===== config.mk =====
export PLATFORM = ihp-sg13g2
export DESIGN_NAME = pack_store
export DESIGN_NICKNAME = d
export VERILOG_FILES = /design/src/rtl/pack_pkg.sv /design/src/rtl/pack_gap_timer.sv /design/src/rtl/pack_store.sv
export SDC_FILE = /design/constraint.sdc
export NUM_CORES = 1
export LEC_CHECK = 0
export ABC_AREA = 1
export BUFFER_PORTS_ARGS = -buffer_cell sg13g2_buf_2
export CAP_MARGIN = 30
export CORE_MARGIN = 20
export CORE_UTILIZATION = 50
export CTS_CLUSTER_SIZE = 5
export DETAILED_ROUTE_END_ITERATION = 12
export PLACE_DENSITY = 0.76
export SLEW_MARGIN = 25
export SYNTH_ARGS = -nofsm -noshare
export SYNTH_HDL_FRONTEND = slang
export SYNTH_SLANG_ARGS = --single-unit

===== constraint.sdc =====
create_clock -name clk_sys -period 3 [get_ports clk_sys]
set_clock_uncertainty 0.15 [all_clocks]
set_input_delay 0.45 -clock clk_sys [delete_from_list [all_inputs] [get_ports clk_sys]]
set_output_delay 0.45 -clock clk_sys [all_outputs]
set_load 0.02 [all_outputs]

===== src/rtl/pack_pkg.sv =====
// Shared definitions for the sample-byte pack link: state encodings, ring
// geometry and idle timeout, plus small arithmetic helpers.
package pack_pkg;

  typedef enum logic [3:0] {
    S_IDLE  = 4'h0,
    S_X1    = 4'h1,
    S_X2    = 4'h2,
    S_X3    = 4'h3,
    S_Y1    = 4'h4,
    S_Y2    = 4'h5,
    S_Y3    = 4'h6,
    S_Z1    = 4'h7,
    S_Z2    = 4'h8,
    S_Z3    = 4'h9,
    S_WRITE = 4'ha,
    S_CHECK = 4'hb,
    S_DONE  = 4'hf
  } state_e;

  localparam logic [11:0] BUF_DEPTH = 12'd4000;
  localparam logic [7:0]  TIMEOUT   = 8'd255;

  // Ring pointer step; the depth is not a power of two, so wrap explicitly.
  function automatic logic [11:0] wrap_inc(input logic [11:0] a);
    return (a == (BUF_DEPTH - 12'd1)) ? 12'd0 : (a + 12'd1);
  endfunction

  function automatic logic [31:0] sext24(input logic [23:0] v);
    return {{8{v[23]}}, v};
  endfunction

endpackage


===== src/rtl/pack_gap_timer.sv =====
// Idle-cycle counter between bytes of one sample; saturates at TIMEOUT and
// flags the timeout while it sits there.
module pack_gap_timer
  import pack_pkg::*;
(
  input  logic clk_sys,
  input  logic rst_n,
  input  logic i_clr,
  input  logic i_en,
  output logic o_tmo
);

  logic [7:0] r_cnt;

  // Idle counter: clear has priority, then count until saturated.
  always_ff @(posedge clk_sys or negedge rst_n) begin
    if (!rst_n) begin
      r_cnt <= 8'd0;
    end else if (i_clr) begin
      r_cnt <= 8'd0;
    end else if (i_en && (r_cnt != TIMEOUT)) begin
      r_cnt <= r_cnt + 8'd1;
    end else begin
      r_cnt <= r_cnt;
    end
  end

  assign o_tmo = (r_cnt == TIMEOUT);

endmodule


===== src/rtl/pack_store.sv =====
// Receive side of the sample-byte stream: rebuilds 24-bit x/y/z samples from
// bytes and writes them into the sample ring, owning the ring write pointer.
module pack_store
  import pack_pkg::*;
(
  input  logic        clk_sys,
  input  logic        rst_n,
  input  logic        fire_store,
  output logic        done_store,
  input  logic [7:0]  rx_data,
  input  logic        rx_vld,
  input  logic [11:0] len_store,
  output logic        wr_en,
  output logic [11:0] buf_waddr,
  output logic [31:0] d_x,
  output logic [31:0] d_y,
  output logic [31:0] d_z,
  output logic        err_tmo,
  output logic        err_ovf
);

  state_e          r_state;
  logic [11:0]     r_len;
  logic [11:0]     r_cnt;
  logic [11:0]     r_waddr;
  logic [8:0][7:0] r_bytes;
  logic            w_collect;
  logic            w_accept;
  logic            w_tmo;

  // X1 is excluded from the gap window: waiting for a new sample never times out.
  assign w_collect = (r_state >= S_X2) && (r_state <= S_Z3);
  assign w_accept  = rx_vld && (r_state >= S_X1) && (r_state <= S_Z3);

  pack_gap_timer u_gap_timer (
    .clk_sys (clk_sys),
    .rst_n   (rst_n),
    .i_clr   (w_accept || !w_collect),
    .i_en    (w_collect && !rx_vld),
    .o_tmo   (w_tmo)
  );

  assign buf_waddr = r_waddr;

  // Main FSM with byte capture, counters and all registered outputs.
  always_ff @(posedge clk_sys or negedge rst_n) begin
    if (!rst_n) begin
      r_state    <= S_IDLE;
      r_len      <= 12'd0;
      r_cnt      <= 12'd0;
      r_waddr    <= 12'd0;
      r_bytes    <= '0;
      wr_en      <= 1'b0;
      done_store <= 1'b0;
      err_tmo    <= 1'b0;
      err_ovf    <= 1'b0;
      d_x        <= 32'd0;
      d_y        <= 32'd0;
      d_z        <= 32'd0;
    end else begin
      wr_en      <= 1'b0;
      done_store <= 1'b0;
      err_tmo    <= 1'b0;
      err_ovf    <= 1'b0;
      case (r_state)
        S_IDLE: begin
          if (fire_store) begin
            r_len <= len_store;
            if (len_store == 12'd0) begin
              r_state    <= S_DONE;
              done_store <= 1'b1;
            end else begin
              r_state <= S_X1;
            end
          end else begin
            r_state <= S_IDLE;
          end
        end
        S_X1, S_X2, S_X3, S_Y1, S_Y2, S_Y3, S_Z1, S_Z2, S_Z3: begin
          if (rx_vld) begin
            r_bytes[r_state - 4'd1] <= rx_data;
            if (r_state == S_Z3) begin
              r_state <= S_WRITE;
              wr_en   <= 1'b1;
              d_x     <= sext24({r_bytes[0], r_bytes[1], r_bytes[2]});
              d_y     <= sext24({r_bytes[3], r_bytes[4], r_bytes[5]});
              d_z     <= sext24({r_bytes[6], r_bytes[7], rx_data});
            end else begin
              r_state <= state_e'(r_state + 4'd1);
            end
          end else if (w_collect && w_tmo) begin
            r_bytes <= '0;
            err_tmo <= 1'b1;
            r_state <= S_X1;
          end else begin
            r_state <= r_state;
          end
        end
        S_WRITE: begin
          err_ovf <= rx_vld;
          r_state <= S_CHECK;
        end
        S_CHECK: begin
          err_ovf <= rx_vld;
          r_cnt   <= r_cnt + 12'd1;
          r_waddr <= wrap_inc(r_waddr);
          if (r_cnt == (r_len - 12'd1)) begin
            r_state    <= S_DONE;
            done_store <= 1'b1;
          end else begin
            r_state <= S_X1;
          end
        end
        S_DONE: begin
          r_cnt   <= 12'd0;
          r_state <= S_IDLE;
        end
        default: begin
          r_state <= S_IDLE;
        end
      endcase
    end
  end

endmodule


===== ihp-sg13g2_excerpts/config.mk =====
# From ihp-sg13g2/config.mk (excerpt)
# A value set with ?= is a default, which the design's own settings replace.
export DONT_USE_CELLS += \
sg13g2_lgcp_1 \
sg13g2_sighold \
sg13g2_slgcp_1 \
sg13g2_dfrbp_2
export MIN_ROUTING_LAYER    ?= Metal2
export MAX_ROUTING_LAYER    ?= Metal5

===== ihp-sg13g2_excerpts/tech.lef =====
# From ihp-sg13g2/lef/sg13g2_tech.lef (excerpt)
LAYER Metal2
  TYPE ROUTING ;
  DIRECTION VERTICAL ;
  PITCH 0.48 ;
  WIDTH 0.20 ;
END Metal2
LAYER Metal3
  TYPE ROUTING ;
  DIRECTION HORIZONTAL ;
  PITCH 0.42 ;
  WIDTH 0.20 ;
END Metal3
LAYER Metal4
  TYPE ROUTING ;
  DIRECTION VERTICAL ;
  PITCH 0.48 ;
  WIDTH 0.20 ;
END Metal4
LAYER Metal5
  TYPE ROUTING ;
  DIRECTION HORIZONTAL ;
  PITCH 0.42 ;
  WIDTH 0.20 ;
END Metal5
# From ihp-sg13g2/lef/sg13g2_stdcell.lef (excerpt)
SITE CoreSite
  CLASS CORE ;
  SIZE 0.48 BY 3.78 ;
END CoreSite

===== ihp-sg13g2_excerpts/setRC.tcl =====
# From ihp-sg13g2/setRC.tcl (excerpt)
# Resistance in kohm and capacitance in pF, per um of wire. Final timing uses extracted values instead.
set_layer_rc -layer Metal2 -resistance 2.53519E-03 -capacitance 1.69121E-04
set_layer_rc -layer Metal3 -resistance 1.54329E-03 -capacitance 1.82832E-04
set_layer_rc -layer Metal4 -resistance 6.31424E-04 -capacitance 1.66454E-04
set_layer_rc -layer Metal5 -resistance 6.84051E-04 -capacitance 8.57431E-05
set_wire_rc -signal -resistance 2.07259E-03 -capacitance 1.73072E-04
set_wire_rc -clock -resistance 2.48603E-03 -capacitance 1.44812E-04

===== ihp-sg13g2_excerpts/cells.lib =====
/* Excerpt of the cell library that the flow read, with its values unchanged. Cells: for some kinds
   of gate, the type with the most instances after synthesis. Some cells of the worst setup path
   after layout are included. Some of that path's arcs have their delay table, with only the index
   points near the path's slews and loads. Of an arc's conditions, only those that set its delay on
   the path are kept. Further tables are examples, with their first few index points only.
   Everything else is left out. */
/* ihp-sg13g2/lib/sg13g2_stdcell_typ_1p20V_25C.lib */
library (sg13g2_stdcell_typ_1p20V_25C) {
  delay_model : table_lookup;
  capacitive_load_unit (1,pf);
  leakage_power_unit : "1pW";
  time_unit : "1ns";
  voltage_unit : "1V";
  nom_temperature : 25;
  nom_voltage : 1.2;
  operating_conditions (sg13g2_stdcell_typ_1p20V_25C) {
    process : 1;
    temperature : 25;
    voltage : 1.2;
  }
  lu_table_template (TIMING_DELAY_7x7ds1) {
    variable_1 : input_net_transition;
    variable_2 : total_output_net_capacitance;
  }
  power_lut_template (passive_POWER_7x1ds1) {
    variable_1 : input_transition_time;
  }
  cell (sg13g2_a22oi_1) {
    area : 10.8486;
    pin (Y) {
      direction : "output";
      function : "!((A1*A2)+(B1*B2))";
      timing () {
        related_pin : "A1";
        timing_sense : negative_unate;
        timing_type : combinational;
        when : "(A2 * B1)";
        cell_rise (TIMING_DELAY_7x7ds1) {
          index_1 ("0.0186, 0.0966");
          index_2 ("0.001, 0.0234");
          values ( \
            "0.0540753, 0.18555", \
            "0.082028, 0.218856" \
          );
        }
      }
    }
    pin (A1) {
      direction : "input";
      capacitance : 0.00310361;
    }
    pin (A2) {
      direction : "input";
      capacitance : 0.00309569;
    }
    pin (B1) {
      direction : "input";
      capacitance : 0.00303787;
    }
    pin (B2) {
      direction : "input";
      capacitance : 0.00301539;
    }
  }
  cell (sg13g2_buf_1) {
    area : 7.2576;
    pin (X) {
      direction : "output";
      function : "A";
      timing () {
        related_pin : "A";
        timing_sense : positive_unate;
        timing_type : combinational;
        cell_rise (TIMING_DELAY_7x7ds1) {
          index_1 ("0.0186, 0.0966, 0.174, 0.3294, 0.6408, 1.263");
          index_2 ("0.0234, 0.039, 0.0648");
          values ( \
            "0.115315, 0.158891, 0.230819", \
            "0.149228, 0.192875, 0.26469", \
            "0.170779, 0.214343, 0.286279", \
            "0.202704, 0.246186, 0.317797", \
            "0.249008, 0.292117, 0.363637", \
            "0.315172, 0.358203, 0.429152" \
          );
        }
      }
    }
    pin (A) {
      direction : "input";
      capacitance : 0.00226339;
    }
  }
  cell (sg13g2_dfrbpq_1) {
    area : 48.9888;
    cell_leakage_power : 510.516;
    pin (Q) {
      direction : "output";
      function : "IQ";
      timing () {
        related_pin : "CLK";
        timing_sense : non_unate;
        timing_type : rising_edge;
        cell_rise (TIMING_DELAY_7x7ds1) {
          index_1 ("0.0186, 0.0966, 0.174");
          index_2 ("0.001, 0.0234, 0.039");
          values ( \
            "0.156312, 0.221556, 0.264872", \
            "0.193883, 0.259702, 0.303134", \
            "0.219552, 0.28525, 0.328671" \
          );
        }
      }
    }
    pin (CLK) {
      direction : "input";
      capacitance : 0.00276968;
      internal_power () {
        rise_power (passive_POWER_7x1ds1) {
          index_1 ("0.0186, 0.0966, 0.174");
          values ( \
            "0.0110468, 0.0106605, 0.0106869" \
          );
        }
      }
    }
    pin (D) {
      direction : "input";
      capacitance : 0.00141962;
    }
    pin (RESET_B) {
      direction : "input";
      capacitance : 0.00508666;
    }
    ff (IQ,IQN) {
      clear : "RESET_B'";
      clocked_on : "CLK";
      next_state : "D";
    }
  }
  cell (sg13g2_mux2_1) {
    area : 18.144;
    pin (X) {
      direction : "output";
      function : "(!S*A0)+(S*A1)";
      timing () {
        related_pin : "S";
        timing_sense : negative_unate;
        timing_type : combinational;
        when : "(A0 * !A1)";
        cell_fall (TIMING_DELAY_7x7ds1) {
          index_1 ("0.174, 0.3294");
          index_2 ("0.001, 0.0234");
          values ( \
            "0.193266, 0.259153", \
            "0.223782, 0.289763" \
          );
        }
      }
    }
    pin (A0) {
      direction : "input";
      capacitance : 0.00278055;
    }
    pin (A1) {
      direction : "input";
      capacitance : 0.00288461;
    }
    pin (S) {
      direction : "input";
      capacitance : 0.00505031;
    }
  }
  cell (sg13g2_nand2_1) {
    area : 7.2576;
    pin (Y) {
      direction : "output";
      function : "!(A*B)";
      timing () {
        related_pin : "A";
        timing_sense : negative_unate;
        timing_type : combinational;
        cell_fall (TIMING_DELAY_7x7ds1) {
          index_1 ("0.0966, 0.174");
          index_2 ("0.001, 0.0234");
          values ( \
            "0.0529312, 0.165599", \
            "0.0657727, 0.201198" \
          );
        }
      }
    }
    pin (A) {
      direction : "input";
      capacitance : 0.00288593;
    }
    pin (B) {
      direction : "input";
      capacitance : 0.00297812;
    }
  }
  cell (sg13g2_nand2_2) {
    area : 10.8864;
    cell_leakage_power : 160.595;
    pin (Y) {
      direction : "output";
      function : "!(A*B)";
    }
    pin (A) {
      direction : "input";
      capacitance : 0.00559162;
    }
    pin (B) {
      direction : "input";
      capacitance : 0.00571313;
    }
  }
  cell (sg13g2_nor2_1) {
    area : 7.2576;
    pin (Y) {
      direction : "output";
      function : "!(A+B)";
      timing () {
        related_pin : "A";
        timing_sense : negative_unate;
        timing_type : combinational;
        cell_fall (TIMING_DELAY_7x7ds1) {
          index_1 ("0.0186, 0.0966, 0.174");
          index_2 ("0.001, 0.0234");
          values ( \
            "0.025147, 0.0766595", \
            "0.0514367, 0.123247", \
            "0.0665129, 0.158645" \
          );
        }
      }
    }
    pin (A) {
      direction : "input";
      capacitance : 0.00304068;
    }
    pin (B) {
      direction : "input";
      capacitance : 0.00291906;
    }
  }
  cell (sg13g2_nor3_1) {
    area : 9.072;
    pin (Y) {
      direction : "output";
      function : "!(A+B+C)";
      timing () {
        related_pin : "C";
        timing_sense : negative_unate;
        timing_type : combinational;
        cell_rise (TIMING_DELAY_7x7ds1) {
          index_1 ("0.0186, 0.0966");
          index_2 ("0.0234, 0.039, 0.0648, 0.108");
          values ( \
            "0.255903, 0.392517, 0.618077, 0.995398", \
            "0.28532, 0.42247, 0.648649, 1.02742" \
          );
        }
      }
    }
    pin (A) {
      direction : "input";
      capacitance : 0.00301098;
    }
    pin (B) {
      direction : "input";
      capacitance : 0.00302226;
    }
    pin (C) {
      direction : "input";
      capacitance : 0.00289876;
    }
  }
  cell (sg13g2_o21ai_1) {
    area : 9.072;
    cell_leakage_power : 126.64;
    pin (Y) {
      direction : "output";
      function : "!((A1+A2)*B1)";
    }
    pin (A1) {
      direction : "input";
      capacitance : 0.00337155;
    }
    pin (A2) {
      direction : "input";
      capacitance : 0.0033406;
    }
    pin (B1) {
      direction : "input";
      capacitance : 0.00320963;
    }
  }
}

# --- The excerpt's cells in the synthesized netlist ---
synth_cell_usage:
  columns: ["cell_type", "n", "total_area_um2"]
  rows:
  - ["dfrbpq_1", 188, 9209.9]
  - ["o21ai_1", 100, 907.2]
  - ["nand2_2", 75, 816.5]
  - ["nand2_1", 75, 544.3]
  - ["mux2_1", 73, 1324.5]
  - ["nor2_1", 35, 254.0]
  - ["buf_1", 29, 210.5]
  - ["nor3_1", 10, 90.7]
  - ["a22oi_1", 3, 32.5]
  - ["other types (21)", 184, 1765.4]
  - ["total", 772, 15155.6]

# --- Cell delays on the worst setup path of the routed design ---
# Loads are pin plus wire capacitance. Wire resistance can move a delay away from a plain table lookup.
layout_launch:
  kind: "reg2reg"
  launch_clock_arrival_ns: 0.3686
layout_path_arcs:
  columns: ["cell_type", "arc", "edges", "input_wire_delay_ns", "in_slew_ns", "fanout", "load_pF", "cell_delay_ns", "out_arrival_ns"]
  rows:
  - ["dfrbpq_1", "CLK -> Q", "rise -> rise", 0.0000, 0.0277, 2, 0.0072, 0.1788, 0.5474]
  - ["buf_1", "A -> X", "rise -> rise", 0.0000, 0.0396, 8, 0.0369, 0.1619, 0.7094]
  - ["nor2_1", "A -> Y", "rise -> fall", 0.0003, 0.1555, 4, 0.0160, 0.1213, 0.8310]
  - ["a22oi_1", "A1 -> Y", "fall -> rise", 0.0001, 0.0861, 4, 0.0144, 0.1594, 0.9906]
  - ["nand2_1", "A -> Y", "rise -> fall", 0.0001, 0.1608, 3, 0.0106, 0.1200, 1.1107]
  - ["nor3_1", "C -> Y", "fall -> rise", 0.0001, 0.0929, 7, 0.0508, 0.5240, 1.6348]
  - ["buf_1", "A -> X", "rise -> rise", 0.0010, 0.6485, 8, 0.0454, 0.3107, 1.9464]
  - ["buf_1", "A -> X", "rise -> rise", 0.0002, 0.1921, 8, 0.0541, 0.2599, 2.2065]
  - ["mux2_1", "S -> X", "rise -> fall", 0.0002, 0.2249, 1, 0.0043, 0.2130, 2.4197]
layout_capture:
  arrival_time_ns: 2.4198
  required_ns: 3.1011
  slack_ns: 0.6813

==> results.json <==
{
  "htree_levels": 5,
  "ios": 136,
  "cp-start-kind": "flip-flop",
  "rsz0062_at_grt": "no",
  "violations": "max-fanout violations",
  "die_y_um": 214,
  "path_clk_slew_ps": 30,
  "period_needed_ps": 2320,
  "drt-vias-per-instance": 5.90,
  "r2r-start": "r_state[3]",
  "crit_path_max_fanout": 8,
  "cp-endpoint": "d_x[13]",
  "cap_violations": 0,
  "hold_path_class": "input pin to flip-flop",
  "routed-wl-metal3_um": 12100,
  "avgSynthCellArea_um2": 19.6,
  "start_util_pct": 51.3,
  "setup_slack_ps": 681,
  "cts_tree": "built",
  "hold_viol": 0,
  "ctsResizeCount": 0,
  "drtPass1Iterations": 5,
  "clock-sinks": 188,
  "max_freq_mhz": 431,
  "cts_buffers": 49,
  "ys_seq_elements": 188,
  "path_class": "flip-flop to flip-flop",
  "antenna_left": 0,
  "synth_seq_area_share_pct": 60.8,
  "cts_root_buf": "buf_8",
  "worstHoldStart": "len_store[6]",
  "grt_overflow_total": 0,
  "cellLeakagePower_nw": 858,
  "antenna_found_initial": 0,
  "drv_fanout": 1,
  "timing.rr.end": "d_x[13]",
  "design.die.area_mm2": 0.0458,
  "gp_congestion": 0.539,
  "maxSlewViolCount": 0,
  "crit_path_end_kind": "flip-flop",
  "fillers": 1486,
  "peakVddDrop_v": 0.0273,
  "taps": 0,
  "die_w_um": 214,
  "tightest_slew_ps": 664,
  "layout-drive-gt1-share_pct": 28.6,
  "via_count": 5708,
  "worstPathArrival_ps": 2420,
  "ctsHoldBuffers": 0,
  "setup_viol": 0,
  "first_iter_violations": 236,
  "cp.required_ps": 3100,
  "io_buffers": 135,
  "ys.warnings.count": 1,
  "syn_inst": 772,
  "timing.setup.tns_ps": 0,
  "synth_cell_types": 30,
  "regToRegSetupSlack_ps": 680,
  "dp_hpwl_um": 20400,
  "drt-total-wl_um": 26800,
  "wl_metal2_um": 14000,
  "power_mw": 7.28,
  "route.metal4.wl_um": 643,
  "std_cell_rows": 45,
  "coreArea_mm2": 0.0296,
  "cts_setup_buffers": 0,
  "clockBufferDepth": 3,
  "grtUsageTotal_pct": 7.84,
  "final_cell_mix": "dfrbpq_1, buf_2, o21ai_1",
  "diodes": 0,
  "final_nets": 989,
  "final_common_cell": "dfrbpq_1",
  "pwr_density_cell_mw_per_mm2": 411,
  "dp_slack_ps": 682,
  "synth_nets": 796,
  "status": "finished with violations",
  "r2r_cells": 8,
  "grt_pass1_vias": 6013,
  "drc": 0,
  "syn_to_final_growth_pct": 17.0,
  "fin_crit_sh_pct": 77.3,
  "syn_area_mm2": 0.0152,
  "grt_pass1_wl_um": 41300,
  "crit_start": "r_state[3]",
  "slew_headroom_pct": 73.5,
  "grt_max_degree": 17,
  "clk_latency_ps": 370,
  "wl_per_cell_um": 27.7
}
-- cells by family after synthesis --
logic type	share of synthesized area (%)
simple gates	15.3
flops	60.8
compound gates	7.31
buf+inv	6.39
mux	8.74
xor+xnor	1.44
-- layout make-up --
class / instances / area (um2) / share of cell area (%)
Timing Repair Buffer: 194 / 1660 / 9.34
Clock buffer: 49 / 1500 / 8.48
Clock inverter: 4 / 21.8 / 0.123
Multi-Input combinational cell: 466 / 4980 / 28.1
Sequential cell: 188 / 9210 / 51.9
Inverter: 66 / 370 / 2.09
-- power breakdown --
part / switching, mW / internal, mW
clock network: 0.755 / 1.58
logic: 0.483 / 0.311
registers: 0.199 / 3.95
total: 1.44 / 5.84
-- worst max-delay path, cell delays in order (launching register included) --
cell      delay (ps)
dfrbpq_1         180
buf_1            160
nor2_1           120
a22oi_1          160
nand2_1          120
nor3_1           520
buf_1            310
buf_1            260
mux2_1           210
-- routing by layer --
| metal | GRT usage, % | up-vias | part of all wire (%) |
|---|---|---|---|
| Metal1 | - | 3072 | - |
| Metal3 | 12.7 | 86 | 45 |
| Metal2 | 19.1 | 2550 | 52 |
| Metal5 | 0 | - | 0 |
| Metal4 | 0.244 | 0 | 2.4 |
-- state kept, by name (all words and copies together), names as in the netlist, 4 cells and up --
signal             count
buf_waddr             12
d_x                   24
d_y                   24
d_z                   24
r_bytes               64
r_cnt                 12
r_len                 12
r_state                4
u_gap_timer.r_cnt      8
-- per-stage QoR --
stage / utilization [%] / hold WS [ps] / cells / instance area [um2]
floorplan: - / 119 / 772 / 15200
CTS: 60.0 / 111 / 967 / 17700
detailed placement: 54.9 / 133 / 914 / 16200
global placement: 54.9 / 128 / 914 / 16200
finish: 60.0 / 127 / 967 / 17700
global route: 60.0 / 106 / 967 / 17700
-- synthesized netlist by cell type --
| master | n | share of area, % |
|---|---|---|
| nand2_2 | 75 | 5.4 |
| a21oi_1 | 17 | 1.0 |
| and3_1 | 1 | 0.084 |
| xor2_1 | 4 | 0.38 |
| buf_4 | 9 | 0.86 |
| nor2b_1 | 6 | 0.36 |
| nor4_1 | 2 | 0.14 |
| buf_2 | 5 | 0.30 |
| inv_1 | 62 | 2.2 |
| nor3_1 | 10 | 0.60 |
| a22oi_1 | 3 | 0.21 |
| nand3_1 | 23 | 1.4 |
| nor2b_2 | 2 | 0.17 |
| a21oi_2 | 1 | 0.096 |
| mux2_1 | 73 | 8.7 |
| inv_2 | 3 | 0.14 |
| nand3b_1 | 3 | 0.25 |
| nor2_2 | 9 | 0.65 |
| or2_1 | 1 | 0.060 |
| nand4_1 | 9 | 0.65 |
| o21ai_1 | 100 | 6.0 |
| buf_8 | 9 | 1.4 |
| nor2_1 | 35 | 1.7 |
| nand2b_1 | 4 | 0.24 |
| buf_1 | 29 | 1.4 |
| xnor2_1 | 11 | 1.1 |
| nand2_1 | 75 | 3.6 |
| and2_1 | 2 | 0.12 |
| inv_4 | 1 | 0.072 |
| dfrbpq_1 | 188 | 61 |
-- how the worst min path moves through the flow --
stage                              to  slack, ps  cells past startpoint
after floorplan            r_bytes[0]        120                      2
after global placement    r_bytes[12]        130                      2
after detailed placement  r_bytes[15]        130                      2
after CTS                      d_z[3]        110                      2
after global routing           d_z[3]        110                      2
final                        r_len[6]        130                      3
No activity file was read; power rests on OpenSTA's default activity.
